==> config.mk <==
export PLATFORM = asap7
export DESIGN_NAME = mem_port_arbiter
export DESIGN_NICKNAME = d
export VERILOG_FILES = /design/src/rtl/mem_port_arbiter_pkg.sv /design/src/rtl/mem_bus_watchdog.sv /design/src/rtl/mem_port_arbiter.sv
export SDC_FILE = /design/constraint.sdc
export NUM_CORES = 1
export LEC_CHECK = 0
export ABC_AREA = 1
export BUFFER_PORTS_ARGS = -buffer_cell BUFx2_ASAP7_75t_R
export CAP_MARGIN = 15
export CORE_MARGIN = 2
export CORE_UTILIZATION = 50
export CORNER = TC
export DETAILED_ROUTE_END_ITERATION = 7
export PLACE_DENSITY = 0.9
export SETUP_SLACK_MARGIN = 20.0
export SLEW_MARGIN = 0
export SYNTH_ARGS = -nofsm -noshare
export SYNTH_HDL_FRONTEND = slang
export SYNTH_SLANG_ARGS = --single-unit
==> constraint.sdc <==
# times in ps, capacitances in fF
create_clock -name i_clk -period 293 [get_ports i_clk]
set_input_delay 58.6 -clock i_clk [delete_from_list [all_inputs] [get_ports i_clk]]
set_output_delay 58.6 -clock i_clk [all_outputs]
set_load 1 [all_outputs]
==> src/rtl/mem_port_arbiter_pkg.sv <==
// -----------------------------------------------------------------------------
// mem_port_arbiter_pkg
// Shared definitions for the memory-port arbiter and its bus watchdog:
//   - BUS_W      : width of the memory bus address/data paths
//   - SEL_WORD   : byte-lane select used for full-word accesses (fetches)
//   - ST_*       : arbiter FSM state encoding
//   - cnt_width  : width of the watchdog counter for a given timeout
// -----------------------------------------------------------------------------
package mem_port_arbiter_pkg;

    localparam int unsigned BUS_W = 32;

    localparam logic [3:0] SEL_WORD = 4'b1111;

    typedef logic [BUS_W-1:0] word_t;

    // Arbiter FSM states.
    localparam logic [1:0] ST_IDLE    = 2'd0;
    localparam logic [1:0] ST_IF_BUSY = 2'd1;
    localparam logic [1:0] ST_DM_BUSY = 2'd2;
    localparam logic [1:0] ST_RESP    = 2'd3;

    // Counter must hold 0..timeout; a disabled timeout (0) still needs one
    // bit so the counter declaration stays legal.
    function automatic int unsigned cnt_width(input int unsigned timeout);
        return (timeout == 0) ? 1 : $clog2(timeout + 1);
    endfunction

endpackage

==> src/rtl/mem_bus_watchdog.sv <==
// -----------------------------------------------------------------------------
// mem_bus_watchdog
// Counts cycles spent waiting on the memory bus and flags when the wait has
// lasted TIMEOUT_CYCLES cycles. TIMEOUT_CYCLES = 0 disables the flag.
// Ports:
//   i_clk      : clock
//   i_rst_n    : asynchronous active-low reset
//   i_clear    : restart the count (asserted on the cycle a bus wait begins)
//   i_enable   : high on every cycle spent waiting for the bus
//   o_expired  : high during the TIMEOUT_CYCLES-th consecutive wait cycle
// -----------------------------------------------------------------------------
module mem_bus_watchdog
    import mem_port_arbiter_pkg::*;
#(
    parameter int unsigned TIMEOUT_CYCLES = 255
) (
    input  logic i_clk,
    input  logic i_rst_n,
    input  logic i_clear,
    input  logic i_enable,
    output logic o_expired
);

    localparam int unsigned CW     = cnt_width(TIMEOUT_CYCLES);
    localparam int unsigned LAST_I = (TIMEOUT_CYCLES == 0) ? 0 : TIMEOUT_CYCLES - 1;
    localparam logic [CW-1:0] LAST = CW'(LAST_I);
    localparam logic [CW-1:0] MAX  = CW'(TIMEOUT_CYCLES);

    // r_count holds the number of wait cycles already completed, so the
    // current cycle is wait number r_count+1.
    logic [CW-1:0] r_count;

    always_ff @(posedge i_clk or negedge i_rst_n) begin
        if (!i_rst_n) begin
            r_count <= '0;
        end else if (i_clear) begin
            r_count <= '0;
        end else if (i_enable && (r_count != MAX)) begin
            r_count <= r_count + 1'b1;
        end
    end

    assign o_expired = (TIMEOUT_CYCLES != 0) && i_enable && (r_count >= LAST);

endmodule

==> src/rtl/mem_port_arbiter.sv <==
// -----------------------------------------------------------------------------
// mem_port_arbiter
// Shares one memory bus between an instruction-fetch port and a data port.
// Data requests win over fetches. Every bus output is registered; a single
// response cycle (RESP) pulses the ack of the served port with rdata/err.
// Misaligned data requests are answered with an error without using the bus,
// and a bus wait longer than TIMEOUT_CYCLES is aborted with an error.
// Ports:
//   i_clk, i_rst_n                 : clock, asynchronous active-low reset
//   i_if_req, i_if_addr            : fetch request (held until ack), address
//   o_if_ack, o_if_err, o_if_rdata : fetch completion pulse, error, word
//   i_dm_req, i_dm_we, i_dm_bad_addr, i_dm_addr, i_dm_wdata, i_dm_sel
//                                  : data request, write, misaligned flag,
//                                    address, write data, byte lanes
//   o_dm_ack, o_dm_err, o_dm_rdata : data completion pulse, error, word
//   o_bus_req, o_bus_we, o_bus_addr, o_bus_wdata, o_bus_sel
//                                  : registered memory bus request
//   i_bus_ack, i_bus_rdata         : memory bus completion, read data
// -----------------------------------------------------------------------------
module mem_port_arbiter
    import mem_port_arbiter_pkg::*;
#(
    parameter int unsigned TIMEOUT_CYCLES = 255
) (
    input  logic        i_clk,
    input  logic        i_rst_n,
    input  logic        i_if_req,
    input  logic [31:0] i_if_addr,
    output logic        o_if_ack,
    output logic        o_if_err,
    output logic [31:0] o_if_rdata,
    input  logic        i_dm_req,
    input  logic        i_dm_we,
    input  logic        i_dm_bad_addr,
    input  logic [31:0] i_dm_addr,
    input  logic [31:0] i_dm_wdata,
    input  logic [3:0]  i_dm_sel,
    output logic        o_dm_ack,
    output logic        o_dm_err,
    output logic [31:0] o_dm_rdata,
    output logic        o_bus_req,
    output logic        o_bus_we,
    output logic [31:0] o_bus_addr,
    output logic [31:0] o_bus_wdata,
    output logic [3:0]  o_bus_sel,
    input  logic        i_bus_ack,
    input  logic [31:0] i_bus_rdata
);

    logic [1:0] r_state;
    logic       r_if_ack, r_if_err, r_dm_ack, r_dm_err;
    word_t      r_if_rdata, r_dm_rdata;
    logic       r_bus_req, r_bus_we;
    word_t      r_bus_addr, r_bus_wdata;
    logic [3:0] r_bus_sel;

    logic w_busy, w_grant_dm, w_grant_if, w_clear, w_expired;

    assign w_busy     = (r_state == ST_IF_BUSY) || (r_state == ST_DM_BUSY);
    assign w_grant_dm = (r_state == ST_IDLE) && i_dm_req;
    assign w_grant_if = (r_state == ST_IDLE) && !i_dm_req && i_if_req;
    // The counter restarts only on grants that actually go onto the bus.
    assign w_clear    = (w_grant_dm && !i_dm_bad_addr) || w_grant_if;

    mem_bus_watchdog #(
        .TIMEOUT_CYCLES (TIMEOUT_CYCLES)
    ) u_watchdog (
        .i_clk     (i_clk),
        .i_rst_n   (i_rst_n),
        .i_clear   (w_clear),
        .i_enable  (w_busy),
        .o_expired (w_expired)
    );

    always_ff @(posedge i_clk or negedge i_rst_n) begin
        if (!i_rst_n) begin
            r_state     <= ST_IDLE;
            r_if_ack    <= 1'b0;
            r_if_err    <= 1'b0;
            r_if_rdata  <= '0;
            r_dm_ack    <= 1'b0;
            r_dm_err    <= 1'b0;
            r_dm_rdata  <= '0;
            r_bus_req   <= 1'b0;
            r_bus_we    <= 1'b0;
            r_bus_addr  <= '0;
            r_bus_wdata <= '0;
            r_bus_sel   <= '0;
        end else begin
            case (r_state)
                ST_IDLE: begin
                    if (w_grant_dm) begin
                        if (i_dm_bad_addr) begin
                            // Misaligned: answer straight away, bus untouched.
                            r_dm_ack   <= 1'b1;
                            r_dm_err   <= 1'b1;
                            r_dm_rdata <= '0;
                            r_state    <= ST_RESP;
                        end else begin
                            r_bus_req   <= 1'b1;
                            r_bus_we    <= i_dm_we;
                            r_bus_addr  <= i_dm_addr;
                            r_bus_wdata <= i_dm_wdata;
                            r_bus_sel   <= i_dm_sel;
                            r_state     <= ST_DM_BUSY;
                        end
                    end else if (w_grant_if) begin
                        r_bus_req   <= 1'b1;
                        r_bus_we    <= 1'b0;
                        r_bus_addr  <= i_if_addr;
                        r_bus_wdata <= '0;
                        r_bus_sel   <= SEL_WORD;
                        r_state     <= ST_IF_BUSY;
                    end
                end
                ST_IF_BUSY, ST_DM_BUSY: begin
                    // A bus ack in the timeout cycle still completes normally.
                    if (i_bus_ack || w_expired) begin
                        r_bus_req <= 1'b0;
                        r_state   <= ST_RESP;
                        if (r_state == ST_DM_BUSY) begin
                            r_dm_ack   <= 1'b1;
                            r_dm_err   <= !i_bus_ack;
                            r_dm_rdata <= i_bus_ack ? i_bus_rdata : '0;
                        end else begin
                            r_if_ack   <= 1'b1;
                            r_if_err   <= !i_bus_ack;
                            r_if_rdata <= i_bus_ack ? i_bus_rdata : '0;
                        end
                    end
                end
                ST_RESP: begin
                    // Response data is only visible during the ack cycle.
                    r_if_ack   <= 1'b0;
                    r_if_err   <= 1'b0;
                    r_if_rdata <= '0;
                    r_dm_ack   <= 1'b0;
                    r_dm_err   <= 1'b0;
                    r_dm_rdata <= '0;
                    r_state    <= ST_IDLE;
                end
                default: begin
                    r_state <= ST_IDLE;
                end
            endcase
        end
    end

    assign o_if_ack    = r_if_ack;
    assign o_if_err    = r_if_err;
    assign o_if_rdata  = r_if_rdata;
    assign o_dm_ack    = r_dm_ack;
    assign o_dm_err    = r_dm_err;
    assign o_dm_rdata  = r_dm_rdata;
    assign o_bus_req   = r_bus_req;
    assign o_bus_we    = r_bus_we;
    assign o_bus_addr  = r_bus_addr;
    assign o_bus_wdata = r_bus_wdata;
    assign o_bus_sel   = r_bus_sel;

endmodule

* After elaboration in Yosys (flattened, before gate mapping) *
Cells that the tools add are included.

storage, ports and cells
  flip-flop bits (word level) = 148
  input bits = 139
  output and inout port bits = 138
  logic and storage cells = 97

operators by class
  add/subtract/negate cells = 1
  order comparisons = 1
  equal/unequal tests = 12
  mux-type cells = 47
  reduce and logical (&&, ||, !) cells = 23

operator list
  operator               number
  $mux W32               13
  $pmux W32 S3           1
  $pmux W32 S2           1
  $mux W1                18
  $mux W8                2
  $mux W4                3
  $ne A2 B2 Y1 const B   6
  $add A8 B1 Y8 const B  1
  $ge A8 B8 Y1 const B   1
  $ne A8 B8 Y1 const B   1
  $reduce_and A4 Y1      2
  $reduce_bool A2 Y1     4
  $logic_and A1 B1 Y1    6
  $mux W2                3
  $ne A3 B3 Y1 const B   2
  $pmux W1 S2            3
  $pmux W1 S3            2
  $pmux W2 S3            1
  $reduce_and A3 Y1      2
  $eq A2 B2 Y1 const B   2
  $logic_not A1 Y1       3
  $logic_or A1 B1 Y1     3
  $eq A2 B1 Y1 const B   1
  $logic_not A2 Y1       1
  other kinds (2)        2

* Depth between registers and ports, before layout *
Gate-level depths: netlist of the first run.

  depth after elaboration = 6
  depth in mapped cells = 8
  mapped depth without buffers = 6

* By module *
Synthesis of the first run repeated with hierarchy kept, for this count alone.

unflattened totals
  cells, all modules = 864
  area total of the unflattened synthesis = 117.617 µm²

by module, submodules not included
  module            times used  cells each  area each (µm²)  sequential area each (µm²)
  mem_port_arbiter  1           798         108.694          53.071
  mem_bus_watchdog  1           66          8.923            3.033

* Least setup slack after synthesis of the first run *
No wires, ideal clock.

  path type = register -> register
  start point = reg u_watchdog.r_count[5]
  end point = reg r_dm_rdata[25] (netlist: o_dm_rdata[25])
  setup time = 22.7 ps
  data arrival time = 223.8 ps
  required time = 270.3 ps
  slack = 46.6 ps
  stages on the path, launching flop included = 8
  clock period less this slack = 246.4 ps
  cell sequence = DFFASRHQNx1 NOR2x1 NAND2x1 NOR2x1 OAI21x1 BUFx3 NAND2x1 OAI21x1

on the way
  cells in the longest elaborated chain, start to end = 5

ends and longest elaborated chain
  what                                line                     RTL
  from (decl)                         mem_bus_watchdog.sv:31   logic [CW-1:0] r_count;
  from (signal assigned)              mem_bus_watchdog.sv:39   r_count <= r_count + 1'b1;
  $ge A8 B8 Y1                        mem_bus_watchdog.sv:43   assign o_expired = (TIMEOUT_CYCLES != 0) && i_enable && (r_count >= LAST);
  $logic_and A1 B1 Y1                 mem_bus_watchdog.sv:43
  $logic_or A1 B1 Y1                  mem_port_arbiter.sv:118  if (i_bus_ack || w_expired) begin
  $ne A2 B2 Y1 (no source line)       --
  $reduce_and A4 Y1 (no source line)  --
  to (signal assigned)                mem_port_arbiter.sv:124  r_dm_rdata <= i_bus_ack ? i_bus_rdata : '0;
  to (decl)                           mem_port_arbiter.sv:52   word_t r_if_rdata, r_dm_rdata;

Every way passes these cells.
A chain may end at the register's enable or synchronous reset.

* Worst setup path after layout of the first run *
  start point = reg r_state[0]
  end point = reg r_dm_rdata[4] (netlist: o_dm_rdata[4])

on the way
  cells in the longest elaborated chain, start to end = 6

ends and longest elaborated chain
  what                                          line                                                                     RTL
  from (decl)                                   mem_port_arbiter.sv:50                                                   logic [1:0] r_state;
  from (signal assigned)                        mem_port_arbiter.sv:77                                                   r_state <= ST_IDLE;
  from (signal assigned)                        mem_port_arbiter.sv:98                                                   r_state <= ST_RESP;
  from (signal assigned)                        mem_port_arbiter.sv:105                                                  r_state <= ST_DM_BUSY;
  $eq A2 B1 Y1 or $eq A2 B2 Y1 (tied branches)  mem_port_arbiter.sv:59, mem_port_arbiter.sv:90, mem_port_arbiter.sv:121
  $logic_or A1 B1 Y1                            mem_port_arbiter.sv:59                                                   assign w_busy = (r_state == ST_IF_BUSY) || (r_state == ST_DM_BUSY);
  $logic_and A1 B1 Y1                           mem_bus_watchdog.sv:43
  $logic_or A1 B1 Y1                            mem_port_arbiter.sv:118
  $ne A2 B2 Y1 (no source line)                 --
  $reduce_and A4 Y1 (no source line)            --

Several ways; a longest one is shown, not always the timed one.

==> results of run 1 <==
cell type report:
type / instances / area share
clock buffer: 20 / 0.0247
clock inverter: 12 / 0.0120
inverter: 185 / 0.0549
multi-input combinational: 467 / 0.302
sequential: 148 / 0.375
tap: 110 / 0.0214
tie: 148 / 0.0433
timing repair buffer: 315 / 0.167
routing by layer:
| layer | up-vias | part of all wire | track usage |
|---|---|---|---|
| M2 | 4692 | 0.32 | 0.196 |
| M3 | 741 | 0.44 | 0.172 |
| M5 | 0 | 0.069 | 0.0385 |
| M1 | 3378 | - | - |
| M6 | 0 | 0 | 0 |
| M4 | 158 | 0.17 | 0.0569 |
| M7 | - | 0 | 0 |
through the flow:
step | utilization | hold slack [ps] | instances | setup WS, ps
5_1_grt | 0.668 | 0.313 | 1405 | 13.4
3_3_place_gp | 0.638 | 56.6 | 1362 | 13.1
6_report | 0.668 | 5.11 | 1405 | 15.4
3_5_place_dp | 0.638 | 56.5 | 1362 | 5.15
2_1_floorplan | - | 37.4 | 1003 | 46.6
4_1_cts | 0.665 | 5.29 | 1402 | 23.3
state kept, by name (all words and copies together), names as in the netlist:
| name | count |
|---|---|
| o_bus_addr | 32 |
| o_bus_wdata | 32 |
| o_dm_rdata | 32 |
| o_if_rdata | 32 |
| u_watchdog.r_count | 8 |
| o_bus_sel | 4 |
| r_state | 2 |
| o_bus_req | 1 |
| o_bus_we | 1 |
| o_dm_ack | 1 |
| o_dm_err | 1 |
| o_if_ack | 1 |
| o_if_err | 1 |
final timing paths:
check	endpoint	depth (start not counted)
worst max register to register	o_dm_rdata[4]	6
worst max-delay path	o_dm_rdata[4]	6
min in group i_clk	o_dm_rdata[9]	4
worst min-delay path	o_if_rdata[25]	2
max in group asynchronous	o_bus_wdata[18]	3
worst min register to register	o_bus_sel[0]	1
Yosys cell counts, types with 3 or more instances:
library cell,number
OA21x2,65
AND3x1,3
AOI21x1,7
XOR2x2,3
BUFx6f,3
INVx1,182
BUFx2,27
AND4x1,33
OR3x1,34
BUFx12f,3
NAND3x1,3
BUFx3,17
NAND2x1,110
DFFASRHQNx1,148
BUFx4f,5
OAI21x1,53
AND2x2,3
NOR2x1,44
AO21x1,102
worst max-delay path, cell delays in order (launching register included):
cell	delay [ps]
DFFASRHQNx1	81
XOR2x2	49
NAND2x2	14
OAI21x1	26
BUFx24	39
NAND2x1	19
OAI21x1	11
placed cells by master (no fill, tap or decap), types with 33 or more instances in the layout:
master,instances
DFFASRHQNx1,148
NOR2x1,44
AO21x1,102
OAI21x1,53
OA21x2,65
NAND2x1,106
INVx1,182
TIEHIx1,148
AND4x1,33
BUFx2,282
OR3x1,34
cells by family after synthesis:
kind of cell | count (synthesis) | share of synthesized area
other | 1 | 0.000382
XOR/XNOR | 3 | 0.00420
buffers and inverters | 240 | 0.117
AND/OR/NAND/NOR | 236 | 0.189
AO/OA/AOI/OAI | 228 | 0.199
flip-flops | 148 | 0.490
what timing repair did:
action,in CTS,in global routing
setup buffers,3,3
pin swaps,0,1
cloned,0,0
endpoints found under the setup margin,96,80
gates resized for setup,1,10
hold endpoints to repair,7,0
hold buffers,5,0
power by group through the flow:
| stage | Combinational, mW | Sequential, mW | Clock, mW |
|---|---|---|---|
| 3_5_place_dp | 1.51 | 0.991 | 0 |
| 2_1_floorplan | 1.15 | 0.966 | 0 |
| 6_report | 1.54 | 0.971 | 0.535 |
| 5_1_grt | 1.62 | 0.982 | 0.559 |
| 3_3_place_gp | 1.49 | 0.984 | 0 |
| 4_1_cts | 1.53 | 0.973 | 0.540 |
==> run_results.csv, run 1 <==
group,metric,value,unit
global_routing,grt_usage,0.0935,
clock_tree,cts_num_sinks,148,
pwr,switchingPower,1.23,mW
die,initial_core_util,0.512,
flow_run,drv_cap,0,
drt,drt_iter0_markers,157,
layout,final_area,150,um2
drt,drc,0,
setup_path,required,353,ps
drt,route.vias.total,8969,
placement,portBuffers,276,
layout,drive_above_1_share,0.332,
synthesis,synth_seq_cells,148,
setup_path,r2r_setup_slack,15,ps
synthesis,synth_area_leaders,"DFFASRHQNx1, NAND2x1, AO21x1",
pwr,ir_drop,9.13,mV
synthesis,syn_area_per_cell,0.134,um2
drt,m4_length,476,um
run_status,status,"finished, final reports clean",
global_routing,grt_pass1_wl,4440,um
die,rows,55,
sta,finClkSkew,5.21,ps
pwr,p_leak,109,nW
drt,wl_per_cell,2.05,um
pwr,power.total,3.04,mW
sta,fmax,3600,MHz
synthesis,yosys_warnings,1,
sta,fin_crit_sh,0.947,
sta,fin_crit,278,ps
die,coreArea,224,um2
synthesis,yosysTopAreaCell,"DFFASRHQNx1",
die,die_w,19.1,um
sta,setup_viol,0,
sta,tightest_slew,152,ps
sta,maxSlewHeadroom,0.524,
layout,final_nets,1421,
drt,wl_m3,1280,um
sta,hold_viol,0,
setup_path,cp_data_arrival_time,338,ps
sta,slew_viol_final,0,
drt,first_pass_iters,4,
setup_path,end_kind,"register",
sta,setup_tns,0,ps
pwr,p_comb_frac,0.505,
min_path,hold_class,"input port to async pin",
global_routing,grt_pass1_vias,8453,
pwr,switching_share,0.403,
drt,wl_m2,927,um
clock_tree,cts_htree_levels,4,
die,dieHeight,19.1,um
synthesis,synth_cell_types,27,
layout,fill_cells,1138,
clock_tree,clock_latency,83,ps
synthesis,yosys.area.top_type_share,0.490,
drt,routed_wl,2880,um
drt,via_per_inst,6.38,
layout,multiInputGateArea,45.1,um2
layout,seqCellArea,56.1,um2
synthesis,synthFlopType,"DFFASRHQNx1",
placement,dpl_cell_area,143,um2
clock_tree,cts_tree,"built",
layout,area_delta_synth_final,30.7,%
die,die_area,366,um2
sta,rsz0062_at_grt,"yes",
clock_tree,cts_root_buf,"BUFx4",
pwr,p_clk_frac,0.176,
die,ioPinCount,277,
setup_path,worstPathMaxFanout,44,
global_routing,grt_max_degree,61,
synthesis,netlist_area,114,um2
drt,ant_nets,0,
clock_tree,path_clk_slew,16,ps
pwr,power_density,20400,mW/mm2
synthesis,ys_seq_area_frac,0.490,
pwr,p_int,1.82,mW
clock_tree,cts_buffers,17,
setup_path,critPathKind,"register to register",
setup_path,critical_path.startpoint_type,"register",
clock_tree,cts_max_path_buffers,2,
placement,routabilityCongestion,0.569,
pwr,pwr-share-seq,0.319,
synthesis,synth_cells,856,
layout,n_antenna_cell,0,
placement,hpwl,2220,um
synthesis,async_flop_share,1.00,
setup_path,r2r-start,"r_state[0]",
setup_path,startpoint,"r_state[0]",
global_routing,grt_remaining_overflow,0,
Power figures use the tool's default switching activity.
==> run 2, diff against run 1 <==
- clock period: 293 -> 300 ps (I/O delays scaled with it)
==> run_results.csv, run 2 (synthesis gave the netlist of run 1 again) <==
group,metric,value,unit
sta,rsz0062_at_grt,"no",
drt,route.vias.total,9051,
drt,via_per_inst,6.43,
drt,drt_iter0_markers,262,
die,rows,55,
sta,setup_viol,0,
die,ioPinCount,277,
sta,fin_crit_sh,0.917,
clock_tree,cts_num_sinks,148,
run_status,status,"finished, final reports clean",
die,die_area,366,um2
drt,drc,0,
global_routing,grt_remaining_overflow,0,
sta,maxSlewHeadroom,0.597,
global_routing,m4_usage,0.0522,
setup_path,cp_data_arrival_time,349,ps
clock_tree,cts_buffers,17,
layout,layout_commonest_cell,"BUFx2",
sta,fmax,3640,MHz
pwr,power_density,20100,mW/mm2
die,initial_core_util,0.512,
setup_path,worstPathMaxFanout,52,
global_routing,grt_pass1_vias,8294,
die,dieHeight,19.1,um
flow_run,drv_cap,0,
clock_tree,cts_max_path_buffers,2,
sta,fin_crit,275,ps
drt,routed_wl,2880,um
drt,first_pass_iters,4,
global_routing,grt_use_m3,0.169,
setup_path,r2r-start,"r_state[0]",
placement,hpwl,2230,um
pwr,ir_drop,7.64,mV
setup_path,crit_path_end,"o_bus_wdata[11]",
layout,stdcell_count,1407,
clock_tree,clock_latency,86,ps
placement,portBuffers,276,
setup_path,end_kind,"register",
clock_tree,cts_htree_levels,4,
pwr,p_comb_frac,0.509,
pwr,switchingPower,1.21,mW
layout,final_area,149,um2
pwr,p_leak,107,nW
sta,hold_ws,8.25,ps
setup_path,critical_path.startpoint_type,"register",
clock_tree,path_clk_slew,16,ps
layout,n_antenna_cell,0,
sta,tightest_slew,129,ps
global_routing,grt_pass1_wl,4380,um
sta,hold_viol,0,
layout,fill_cells,1175,
global_routing,grt_usage,0.0923,
clock_tree,cts_root_buf,"BUFx4",
setup_path,r2r_end,"o_bus_wdata[11]",
pwr,power.total,2.99,mW
sta,setup_tns,0,ps
placement,dpl_cell_area,142,um2
layout,layout_common_cells,"BUFx2, INVx1, DFFASRHQNx1, TIEHIx1, NAND2x1",
setup_path,required,374,ps
setup_path,startpoint,"r_state[0]",
die,die_w,19.1,um
sta,finClkSkew,8.94,ps
layout,area_delta_synth_final,30.0,%
setup_path,r2r_setup_slack,25,ps
global_routing,busiest_layer,"M2",
layout,drive_above_1_share,0.330,
global_routing,grt_max_degree,55,
setup_path,critPathKind,"register to register",
setup_path,ff2ff_path_depth,6,
layout,final_nets,1423,
clock_tree,cts_tree,"built",
global_routing,use_m2,0.200,
die,coreArea,224,um2
drt,ant_nets,0,
pwr,pwr-share-seq,0.317,
drt,wl_per_cell,2.05,um
pwr,switching_share,0.404,
pwr,p_int,1.78,mW
min_path,hold_class,"input port to register",
pwr,p_clk_frac,0.174,
sta,slew_viol_final,0,
placement,routabilityCongestion,0.564,
placement,post-place-cells,1361,
-- run 2: cell type report --
| cell class | instances | area, um2 | area share |
|---|---|---|---|
| clock buffer | 19 | 3.62 | 0.0243 |
| clock inverter | 13 | 1.44 | 0.00970 |
| inverter | 185 | 8.16 | 0.0549 |
| multi-input combinational | 467 | 44.9 | 0.302 |
| sequential | 148 | 56.1 | 0.377 |
| tap | 110 | 3.21 | 0.0216 |
| tie | 148 | 6.47 | 0.0435 |
| timing repair buffer | 317 | 24.9 | 0.167 |
-- run 2: metal layers --
layer,part of all wire,wire length (um)
M4,0.16,475
M6,0,0
M2,0.33,949
M5,0.067,193
M3,0.44,1270
M7,0,0
-- run 2: metrics by stage --
stage          utilization  setup slack, ps
3_5_place_dp         0.635             17.3
4_1_cts              0.660             21.6
5_1_grt              0.665             20.2
2_1_floorplan            -             52.6
6_report             0.665             25.0
3_3_place_gp         0.635             22.8
-- run 2: worst max-delay path, stage by stage, from the launching register on --
cell and delay, ps:
DFFASRHQNx1 81, NAND2x2 33, NOR3x1 26, NOR2x2 20, BUFx8 44, NOR2x1 20
AO21x1 26
-- run 2: worst min path at each step --
stage	startpoint	endpoint	slack, ps	cells after the start
after floorplan	i_rst_n	o_bus_addr[0]	39	0
after global placement	o_bus_sel[0]	o_bus_sel[0]	57	1
after detailed placement	o_bus_sel[0]	o_bus_sel[0]	58	1
after CTS	i_rst_n	o_dm_rdata[6]	4	2
after global routing	i_bus_rdata[12]	o_dm_rdata[12]	3	4
final	i_bus_rdata[15]	o_dm_rdata[15]	8	4
-- run 2: repair_timing --
action,4_1_cts,5_1_grt
cloned,0,5
setup buffers,0,3
gates resized for setup,2,6
pin swaps,0,2
endpoints found under the setup margin,18,99
hold endpoints to repair,19,5
hold buffers,5,1
-- run 2: power groups by stage --
stage / combinational, mW / clock, mW / sequential [mW]
after floorplan: 1.12 / 0 / 0.944
after global placement: 1.44 / 0 / 0.961
after detailed placement: 1.46 / 0 / 0.964
after CTS: 1.47 / 0.525 / 0.954
after global routing: 1.60 / 0.542 / 0.960
final: 1.52 / 0.519 / 0.948
==> run 3, diff against run 2 <==
- CORE_UTILIZATION: 50 -> 45
- PLACE_DENSITY: 0.9 -> 0.83
==> run_results.csv, run 3 (synthesis gave the netlist of run 1 again) <==
group,metric,value,unit
min_path,hold_class,"input port to async pin",
global_routing,grt_max_degree,67,
clock_tree,cts_num_sinks,148,
clock_tree,cts_htree_levels,4,
drt,ant_nets,0,
sta,hold_ws,4.73,ps
sta,fin_crit_sh,0.940,
setup_path,crit_chain,"BUFx6f > NAND2x2 > NOR3x1 > NOR2x2 > BUFx6f > BUFx12f > BUFx10 > NOR2x1 > AO21x1",
placement,dpl_cell_area,142,um2
drt,drc,0,
die,die_w,19.9,um
layout,area_delta_synth_final,36.1,%
setup_path,cpPeakStageDelay,77,ps
setup_path,cp_data_arrival_time,357,ps
global_routing,grt_pass1_wl,4300,um
setup_path,critical_path.startpoint_type,"register",
sta,fmax,3550,MHz
layout,n_antenna_cell,0,
die,rows,58,
clock_tree,cts_root_buf,"BUFx4",
sta,setup_tns,0,ps
clock_tree,cts_max_path_buffers,2,
flow_run,drv_cap,0,
sta,setup_viol,0,
drt,via_per_inst,6.35,
setup_path,startpoint,"r_state[1]",
sta,finClkSkew,5.85,ps
sta,hold_viol,0,
global_routing,grt_pass1_vias,8257,
layout,final_nets,1438,
sta,worst_slack,18.0,ps
sta,rsz0062_at_grt,"yes",
clock_tree,path_clk_slew,17,ps
sta,fin_crit,282,ps
layout,drive_above_1_share,0.364,
placement,portBuffers,276,
drt,first_pass_iters,4,
layout,layout_commonest_cell,"BUFx2",
setup_path,required,375,ps
setup_path,r2r-start,"r_state[1]",
pwr,p_leak,121,nW
drt,wl_per_cell,2.09,um
setup_path,critPathSlowestCell,"DFFASRHQNx1",
clock_tree,cts_tree,"built",
pwr,power_density,19900,mW/mm2
setup_path,worstPathMaxFanout,8,
global_routing,grt_remaining_overflow,0,
clock_tree,clock_latency,84,ps
sta,slew_viol_final,0,
global_routing,grt_usage,0.0844,
layout,final_area,156,um2
run_status,status,"finished, final reports clean",
layout,layout_common_cells,"BUFx2, INVx1, DFFASRHQNx1, TIEHIx1, AO21x1",
die,ioPinCount,277,
pwr,ir_drop,8.07,mV
sta,maxSlewHeadroom,0.513,
die,die_area,398,um2
setup_path,critPathKind,"register to register",
clock_tree,cts_buffers,17,
placement,routabilityCongestion,0.567,
die,initial_core_util,0.460,
sta,tightest_slew,156,ps
drt,route.vias.total,9070,
setup_path,end_kind,"register",
drt,routed_wl,2990,um
placement,post-place-ws,11.1,ps
drt,drt_iter0_markers,183,
placement,hpwl,2240,um
die,dieHeight,19.9,um
die,coreArea,249,um2
setup_path,cpMostUsedCell,"BUFx6f",
[run 3: cell count changes in the layout (fill, tap and decap cells not counted), sizes merged]
cell     change
INV          -4
CKINVDC      +2
BUF         +17
[run 3: power by group]
part | total, mW | internal (mW) | leakage, nW | switching, mW
Sequential | 0.956 | 0.837 | 23.9 | 0.118
Combinational | 1.61 | 0.738 | 89.8 | 0.869
Clock | 0.536 | 0.286 | 7.09 | 0.250
Total | 3.10 | 1.86 | 121 | 1.24
[run 3: critical path: cells and delay by family (launching register included)]
family	cells	cell delay, ps
AND/OR/NAND/NOR	4	76
buffers and inverters	4	95
AO/OA/AOI/OAI	1	23
flip-flops	1	77
[run 3: metal layers]
layer / up-vias / GRT usage / wire [um]
M1: 3412 / - / -
M6: 0 / 0 / 0
M7: - / 0 / 0
M5: 0 / 0.0361 / 202
M2: 4824 / 0.182 / 1010
M3: 687 / 0.153 / 1320
M4: 147 / 0.0474 / 456
[run 3: final timing paths]
path                                         to  slack (ps)  cells after the start
worst max-delay path            o_bus_wdata[20]          18                      9
worst min-delay path              o_dm_rdata[7]           5                      2
worst max register to register  o_bus_wdata[20]          18                      9
worst min register to register         o_dm_ack          58                      1
max in group asynchronous        o_dm_rdata[23]         185                      3
min in group i_clk               o_dm_rdata[11]           9                      4
[run 3: area by class of cell]
cell class	count	area, um2
Fill cell	1340	92.9
Sequential cell	148	56.1
Multi-Input combinational cell	467	46.9
Timing Repair Buffer	332	29.0
Inverter	185	8.24
Tie cell	148	6.47
Clock buffer	21	3.89
Tap cell	116	3.38
Clock inverter	11	1.75
[run 3: through the flow]
step | power (mW) | util | instances
after floorplan | 2.06 | - | 1003
after CTS | 2.97 | 0.598 | 1402
after global placement | 2.40 | 0.573 | 1364
final | 3.10 | 0.626 | 1428
after global routing | 3.22 | 0.626 | 1428
after detailed placement | 2.43 | 0.573 | 1364
[run 3: timing repair]
item	4_1_cts	5_1_grt
setup buffers	1	16
endpoints found under the setup margin	27	104
hold endpoints to repair	41	0
cloned	0	10
hold buffers	5	0
resized for setup	2	71
pin swaps	0	15
